## src/rtl/debug_ctrl.sv

```systemverilog
// debug_ctrl: UART-driven program loader, run/step control and PC/register/memory dump for the MIPS pipeline.
// Optional feature: define DEBUG_CYCLE_COUNT_EN to append a 32-bit run/step cycle count after the memory dump.
module debug_ctrl #(
    parameter int DATA_WIDTH = 32,
    parameter int BYTE_WIDTH = 8,
    parameter int NUM_REGS   = 32,
    parameter int MEM_WORDS  = 32,
    parameter int MAX_INSTR  = 256
) (
    input  logic                        i_clock,
    input  logic                        i_reset,
    input  logic                        i_rx_valid,
    input  logic [BYTE_WIDTH-1:0]       i_rx_data,
    output logic                        o_tx_valid,
    output logic [BYTE_WIDTH-1:0]       o_tx_data,
    input  logic                        i_tx_ready,
    input  logic                        i_finish,
    input  logic [DATA_WIDTH-1:0]       i_pc,
    input  logic [DATA_WIDTH-1:0]       i_reg,
    input  logic [DATA_WIDTH-1:0]       i_mem,
    output logic [$clog2(NUM_REGS)-1:0] o_reg_addr,
    output logic [DATA_WIDTH-1:0]       o_mem_addr,
    output logic [DATA_WIDTH-1:0]       o_instruccion,
    output logic [DATA_WIDTH-1:0]       o_address,
    output logic                        o_loading,
    output logic                        o_start,
    output logic                        o_step,
    output logic                        o_busy
);
    localparam int RW = $clog2(NUM_REGS);
    localparam int BPW = DATA_WIDTH / BYTE_WIDTH;
    localparam logic [15:0] LIM_W = 16'(BPW - 1);
    localparam logic [BYTE_WIDTH-1:0] CMD_L = 'h4C;
    localparam logic [BYTE_WIDTH-1:0] CMD_R = 'h52;
    localparam logic [BYTE_WIDTH-1:0] CMD_S = 'h53;
`ifdef DEBUG_CYCLE_COUNT_EN
    localparam logic [15:0] LIM_C = 16'(32 / BYTE_WIDTH - 1);
`endif

    typedef enum logic [3:0] {
        IDLE, LOAD_LEN, LOAD_DATA, RUN, STEP, DUMP_PC, DUMP_REG, DUMP_MEM
`ifdef DEBUG_CYCLE_COUNT_EN
        , DUMP_CNT
`endif
    } state_t;

    state_t                  state_q, state_d;
    logic [2*BYTE_WIDTH-1:0] len_q, len_d, len_new;
    logic [31:0]             cnt_q, cnt_d;
    logic [15:0]             bcnt_q, bcnt_d, lim;
    logic [DATA_WIDTH-1:0]   sh_q, sh_d, rx_word, src;
    logic                    full_q, full_d;
    logic                    loading_q, loading_d;
    logic [DATA_WIDTH-1:0]   instr_q, instr_d, addr_q, addr_d, mem_addr_q, mem_addr_d;
    logic [RW-1:0]           reg_addr_q, reg_addr_d;
    logic                    load_word, word_done, sect_done;
`ifdef DEBUG_CYCLE_COUNT_EN
    logic [31:0]             cyc_q, cyc_d;
`endif

    // Shared decode: byte assembly, word/section completion of the dump and the word capture source
    always_comb begin
        rx_word   = (sh_q >> BYTE_WIDTH) | (DATA_WIDTH'(i_rx_data) << (DATA_WIDTH - BYTE_WIDTH));
        len_new   = {i_rx_data, len_q[2*BYTE_WIDTH-1:BYTE_WIDTH]};
        load_word = state_q == LOAD_DATA && i_rx_valid && bcnt_q == LIM_W;
`ifdef DEBUG_CYCLE_COUNT_EN
        lim       = state_q == DUMP_CNT ? LIM_C : LIM_W;
        word_done = full_q && i_tx_ready && bcnt_q == lim;
        sect_done = word_done && (state_q == DUMP_PC || state_q == DUMP_CNT
                    || (state_q == DUMP_REG && cnt_q == 32'(NUM_REGS - 1))
                    || (state_q == DUMP_MEM && cnt_q == 32'(MEM_WORDS - 1)));
        src       = state_q == DUMP_PC ? i_pc : state_q == DUMP_REG ? i_reg
                    : state_q == DUMP_MEM ? i_mem : DATA_WIDTH'(cyc_q);
`else
        lim       = LIM_W;
        word_done = full_q && i_tx_ready && bcnt_q == lim;
        sect_done = word_done && (state_q == DUMP_PC
                    || (state_q == DUMP_REG && cnt_q == 32'(NUM_REGS - 1))
                    || (state_q == DUMP_MEM && cnt_q == 32'(MEM_WORDS - 1)));
        src       = state_q == DUMP_PC ? i_pc : state_q == DUMP_REG ? i_reg : i_mem;
`endif
    end

    // State register
    always_ff @(posedge i_clock or negedge i_reset) begin
        if (!i_reset) state_q <= IDLE;
        else          state_q <= state_d;
    end

    // Next-state logic: commands in IDLE, framed load, run/step, then the dump sections in order
    always_comb begin
        state_d = state_q;
        case (state_q)
            IDLE:      if (i_rx_valid) state_d = i_rx_data == CMD_L ? LOAD_LEN : i_rx_data == CMD_R ? RUN
                                                 : i_rx_data == CMD_S ? STEP : IDLE;
            LOAD_LEN:  if (i_rx_valid && bcnt_q == 16'd1) state_d = len_new == '0 ? IDLE : LOAD_DATA;
            LOAD_DATA: if (load_word && cnt_q + 32'd1 == 32'(len_q)) state_d = IDLE;
            RUN:       if (i_finish) state_d = DUMP_PC;
            STEP:      state_d = DUMP_PC;
            DUMP_PC:   if (sect_done) state_d = DUMP_REG;
            DUMP_REG:  if (sect_done) state_d = DUMP_MEM;
`ifdef DEBUG_CYCLE_COUNT_EN
            DUMP_MEM:  if (sect_done) state_d = DUMP_CNT;
            DUMP_CNT:  if (sect_done) state_d = IDLE;
`else
            DUMP_MEM:  if (sect_done) state_d = IDLE;
`endif
            default:   state_d = IDLE;
        endcase
    end

    // Output logic decoded from the current state
    always_comb begin
        o_start    = state_q == RUN;
        o_step     = state_q == STEP;
        o_busy     = state_q != IDLE;
        o_tx_valid = full_q;
        o_tx_data  = sh_q[BYTE_WIDTH-1:0];
    end

    // Datapath: load assembly/strobe, dump capture and shift-out, read address sequencing
    always_comb begin
        len_d      = len_q;
        cnt_d      = cnt_q;
        bcnt_d     = bcnt_q;
        sh_d       = sh_q;
        full_d     = full_q;
        loading_d  = 1'b0;
        instr_d    = instr_q;
        addr_d     = addr_q;
        reg_addr_d = reg_addr_q;
        mem_addr_d = mem_addr_q;
        case (state_q)
            IDLE: begin
                cnt_d      = '0;
                bcnt_d     = '0;
                reg_addr_d = '0;
                mem_addr_d = '0;
            end
            LOAD_LEN: if (i_rx_valid) begin
                len_d  = len_new;
                bcnt_d = bcnt_q == 16'd1 ? 16'd0 : 16'd1;
            end
            LOAD_DATA: if (i_rx_valid) begin
                sh_d   = rx_word;
                bcnt_d = load_word ? 16'd0 : bcnt_q + 16'd1;
                if (load_word) begin
                    cnt_d = cnt_q + 32'd1;
                    // words beyond the instruction memory are consumed without a write strobe
                    if (cnt_q < 32'(MAX_INSTR)) begin
                        loading_d = 1'b1;
                        instr_d   = rx_word;
                        addr_d    = DATA_WIDTH'(cnt_q << 2);
                    end
                end
            end
            RUN, STEP: ;
            default: begin
                if (!full_q) begin
                    // capture cycle; advance the read address so the next word is ready a cycle early
                    sh_d   = src;
                    full_d = 1'b1;
                    bcnt_d = '0;
                    if (state_q == DUMP_REG) reg_addr_d = RW'(cnt_q + 32'd1);
                    if (state_q == DUMP_MEM) mem_addr_d = DATA_WIDTH'((cnt_q + 32'd1) << 2);
                end else if (i_tx_ready) begin
                    sh_d   = sh_q >> BYTE_WIDTH;
                    bcnt_d = bcnt_q + 16'd1;
                    if (word_done) begin
                        full_d = 1'b0;
                        cnt_d  = sect_done ? 32'd0 : cnt_q + 32'd1;
                    end
                end
            end
        endcase
`ifdef DEBUG_CYCLE_COUNT_EN
        cyc_d = (o_start || o_step) && cyc_q != '1 ? cyc_q + 32'd1 : cyc_q;
        if (state_q == IDLE && i_rx_valid && (i_rx_data == CMD_R || i_rx_data == CMD_S)) cyc_d = '0;
`endif
    end

    // Datapath registers
    always_ff @(posedge i_clock or negedge i_reset) begin
        if (!i_reset) begin
            len_q      <= '0;
            cnt_q      <= '0;
            bcnt_q     <= '0;
            sh_q       <= '0;
            full_q     <= 1'b0;
            loading_q  <= 1'b0;
            instr_q    <= '0;
            addr_q     <= '0;
            reg_addr_q <= '0;
            mem_addr_q <= '0;
`ifdef DEBUG_CYCLE_COUNT_EN
            cyc_q      <= '0;
`endif
        end else begin
            len_q      <= len_d;
            cnt_q      <= cnt_d;
            bcnt_q     <= bcnt_d;
            sh_q       <= sh_d;
            full_q     <= full_d;
            loading_q  <= loading_d;
            instr_q    <= instr_d;
            addr_q     <= addr_d;
            reg_addr_q <= reg_addr_d;
            mem_addr_q <= mem_addr_d;
`ifdef DEBUG_CYCLE_COUNT_EN
            cyc_q      <= cyc_d;
`endif
        end
    end

    assign o_loading     = loading_q;
    assign o_instruccion = instr_q;
    assign o_address     = addr_q;
    assign o_reg_addr    = reg_addr_q;
    assign o_mem_addr    = mem_addr_q;
endmodule

```

## config.mk

```make
export PLATFORM = ihp-sg13g2
export DESIGN_NAME = debug_ctrl
export DESIGN_NICKNAME = d
export VERILOG_FILES = /design/src/rtl/debug_ctrl.sv
export SDC_FILE = /design/constraint.sdc
export NUM_CORES = 1
export LEC_CHECK = 0
export BUFFER_PORTS_ARGS = -buffer_cell sg13g2_buf_2
export CAP_MARGIN = 25
export CORE_ASPECT_RATIO = 1.5
export CORE_MARGIN = 20
export CORE_UTILIZATION = 45
export DETAILED_ROUTE_END_ITERATION = 12
export PLACE_DENSITY = 0.68
export SLEW_MARGIN = 15
export SYNTH_ARGS = -nofsm -noshare
export SYNTH_HDL_FRONTEND = slang
export SYNTH_SLANG_ARGS = --single-unit
```

## constraint.sdc

```tcl
create_clock -name i_clock -period 2.3 [get_ports i_clock]
set_clock_uncertainty 0.05 [all_clocks]
set_input_delay 0.345 -clock i_clock [delete_from_list [all_inputs] [get_ports i_clock]]
set_output_delay 0.345 -clock i_clock [all_outputs]
set_load 0.01 [all_outputs]
```

==> results_dict.tcl <==
set metrics [dict create \
    numPortBuffers 218 \
    final_cell_mix "buf_2, dfrbpq_1, buf_1, o21ai_1, nor2_1" \
    grt_usage_pct 9.69 \
    yosys_warnings 1 \
    netlist_area_um2 19900 \
    clk_latency_ns 0.38 \
    cts_htree_levels 5 \
    dpl_cell_area_um2 21800 \
    synth_top_cell_by_area "dfrbpq_1" \
    post-place-cells 1450 \
    run_status "finished, violations left" \
    start_kind "flip-flop" \
    coreArea_um2 43400 \
    tightest_slew_ns 0.569 \
    gp_congestion 0.620 \
    highest_layer "Metal5" \
    die_area_um2 62900 \
    root_buffer "buf_8" \
    grt_setup_unrepaired "no" \
    nets 1610 \
    die_w_um 212 \
    post_synth.cell_area_avg_um2 16.6 \
    drc_errors 0 \
    drv_fanout 1 \
    drt_iter0_drc 563 \
    dr.pass1.iters 4 \
    place_hpwl_um 36800 \
    cts_inserted_buffers 49 \
    metal2_length_um 23700 \
    start_util_pct 45.8 \
    finalSetupViolations 0 \
    grt_pass1_wl_um 69700 \
    crit_arrival_ns 2.24 \
    n_antenna_cell 0 \
    yosysUniqueCellTypes 32 \
    synth_cells 1200 \
    layout_min_cycle_time_ns 2.03 \
    final_cells 1505 \
    power.density_nw_per_um2 356 \
    first_global_vias 9915 \
    area_growth_pct 17.4 \
    drt_wl_total_um 46000 \
    crit_chain "or4_1, nor3_1, nand4_1, a21oi_1, buf_1, buf_1, nor3_1, o21ai_1, o21ai_1" \
    synthFlopType "dfrbpq_1" \
    fmax_ghz 0.491 \
    cts_setup_buffers 0 \
    avgViaCountPerCell 6.46 \
    wl_metal3_um 20000 \
    setup_slack_ns 0.265 \
    min_period_over_period_pct 88.5 \
    synth_top_area_share_pct 48.8 \
    finalHoldViolations 0 \
    netlist_top_cells_area "dfrbpq_1, mux2_1, o21ai_1" \
    fin_area_um2 23300 \
    cts_tree "done" \
    pre_cts_ws_ns 0.294 \
    min_path_type "primary input to flip-flop" \
    crit_type "flip-flop to flip-flop" \
    finalPower_mw 8.30 \
    ant_nets 0 \
    cp_slowest_stage_delay_ns 0.26 \
    dr_total_vias 9719 \
    cts_resized 0 \
    fp.dieH_um 297 \
    io_pins 223 \
    wl_metal4_um 2240 \
    peakVddDrop_mv 4.00 \
    drive_gt1_share_pct 18.9 \
    tns_ns 0 \
    clockBufferDepth 3 \
    ctsHoldBuffers 0 \
    cp.required_ns 2.50 \
    ys_seq_area_share_pct 48.8 \
    layout_commonest_cell "buf_2" \
    post_drt_wl_per_cell_um 30.5 \
    grt.overflow.total 0 \
    drv_slew 0 \
    critPathCaptureType "flip-flop" \
    clk_pin_slew_worst_paths_ns 0.03 \
    maxCapViolCount 0 \
    taps 0 \
    relSlewSlack_pct 77.3 \
    leakagePower_nw 1390 \
    antenna_found_initial 0 \
    worstReg2RegStart "cnt_q[8]" \
    grt_start_max_net_pins 17 \
    crit_family "simple AND/OR/NAND/NOR gates" \
    ys_seq_elements 198 \
    path_buf_inv 2 \
    row_count 67 \
    violations "max-fanout violations" \
    min-delay-start "i_rx_data[4]" \
    cts.sinks 198 \
    critPathLaunch "cnt_q[8]" \
    crit_slowest_cell "dfrbpq_1" \
    crit_fanout 8 \
]
[area by class of cell]
| class | instances | area, µm² |
|---|---|---|
| sequential | 198 | 9700 |
| timing repair buffer | 379 | 3170 |
| fill | 2445 | 20100 |
| multi-input combinational | 849 | 8770 |
| inverter | 20 | 109 |
| clock inverter | 6 | 32.7 |
| tie | 4 | 29.0 |
| clock buffer | 49 | 1500 |
[cells by family after synthesis]
group	count (synthesis)	synth area share [%]
xor gates and xnor gates	48	3.51
AOI/OAI and AO/OA	258	12.8
DFF	198	48.8
muxes	65	5.94
buffers and inverters	152	6.97
and+or+nand+nor	478	21.9
other	1	0.0365
[where the power goes]
part,internal (mW),switching [mW],total (mW)
logic,0.146,0.178,0.324
clock network,2.07,1.06,3.13
registers,4.76,0.0792,4.84
[sequential cells by signal (all words and copies together), names as in the netlist]
register,flops
bcnt_q,16
len_q,16
o_tx_valid,1
o_mem_addr,30
sh_q,32
o_loading,1
o_reg_addr,5
state_q,3
o_instruccion,32
cnt_q,32
o_address,30
[final timing paths]
check / slack (ns) / cells past startpoint / endpoint
worst max-delay path: 0.27 / 9 / cnt_q[1]
worst min-delay path: 0.16 / 2 / o_instruccion[28]
worst max register to register: 0.27 / 9 / cnt_q[1]
worst min register to register: 0.22 / 1 / o_address[14]
max in group asynchronous: 1.26 / 4 / len_q[15]
min in group asynchronous: 0.35 / 2 / sh_q[23]
[worst reg2reg max path, stage delays in order (launching register included)]
cell,delay (ns)
dfrbpq_1,0.26
or4_1,0.22
nor3_1,0.21
nand4_1,0.22
a21oi_1,0.24
buf_1,0.22
buf_1,0.21
nor3_1,0.07
o21ai_1,0.12
o21ai_1,0.09
[routing by layer]
| metal | vias to the layer above | track usage (%) |
|---|---|---|
| Metal1 | 4948 | - |
| Metal2 | 4498 | 24.2 |
| Metal3 | 271 | 15.0 |
| Metal4 | 2 | 0.642 |
| Metal5 | - | 0 |
[synthesized netlist by cell type (6+ instances only)]
cell      number
a21oi_1       90
a221oi_1      30
a22oi_1       11
and2_1        43
and3_1         8
buf_1         81
buf_2         28
buf_4         12
buf_8         11
dfrbpq_1     198
inv_1         20
mux2_1        65
nand2_1       46
nand2b_1      25
nand3_1       44
nand4_1       17
nor2_1       120
nor2b_1       45
nor3_1        71
nor4_1        17
nor4_2         9
o21ai_1      122
or2_1          9
or3_1          6
or4_1          8
xnor2_1       38
xor2_1        10
[through the flow]
stage	util [%]	hold slack (ns)
global route	53.7	0.121
finish	53.7	0.158
global placement	50.2	0.213
floorplan	-	0.222
detailed placement	50.2	0.215
CTS	53.7	0.139
Power figures use the tool's default switching activity.
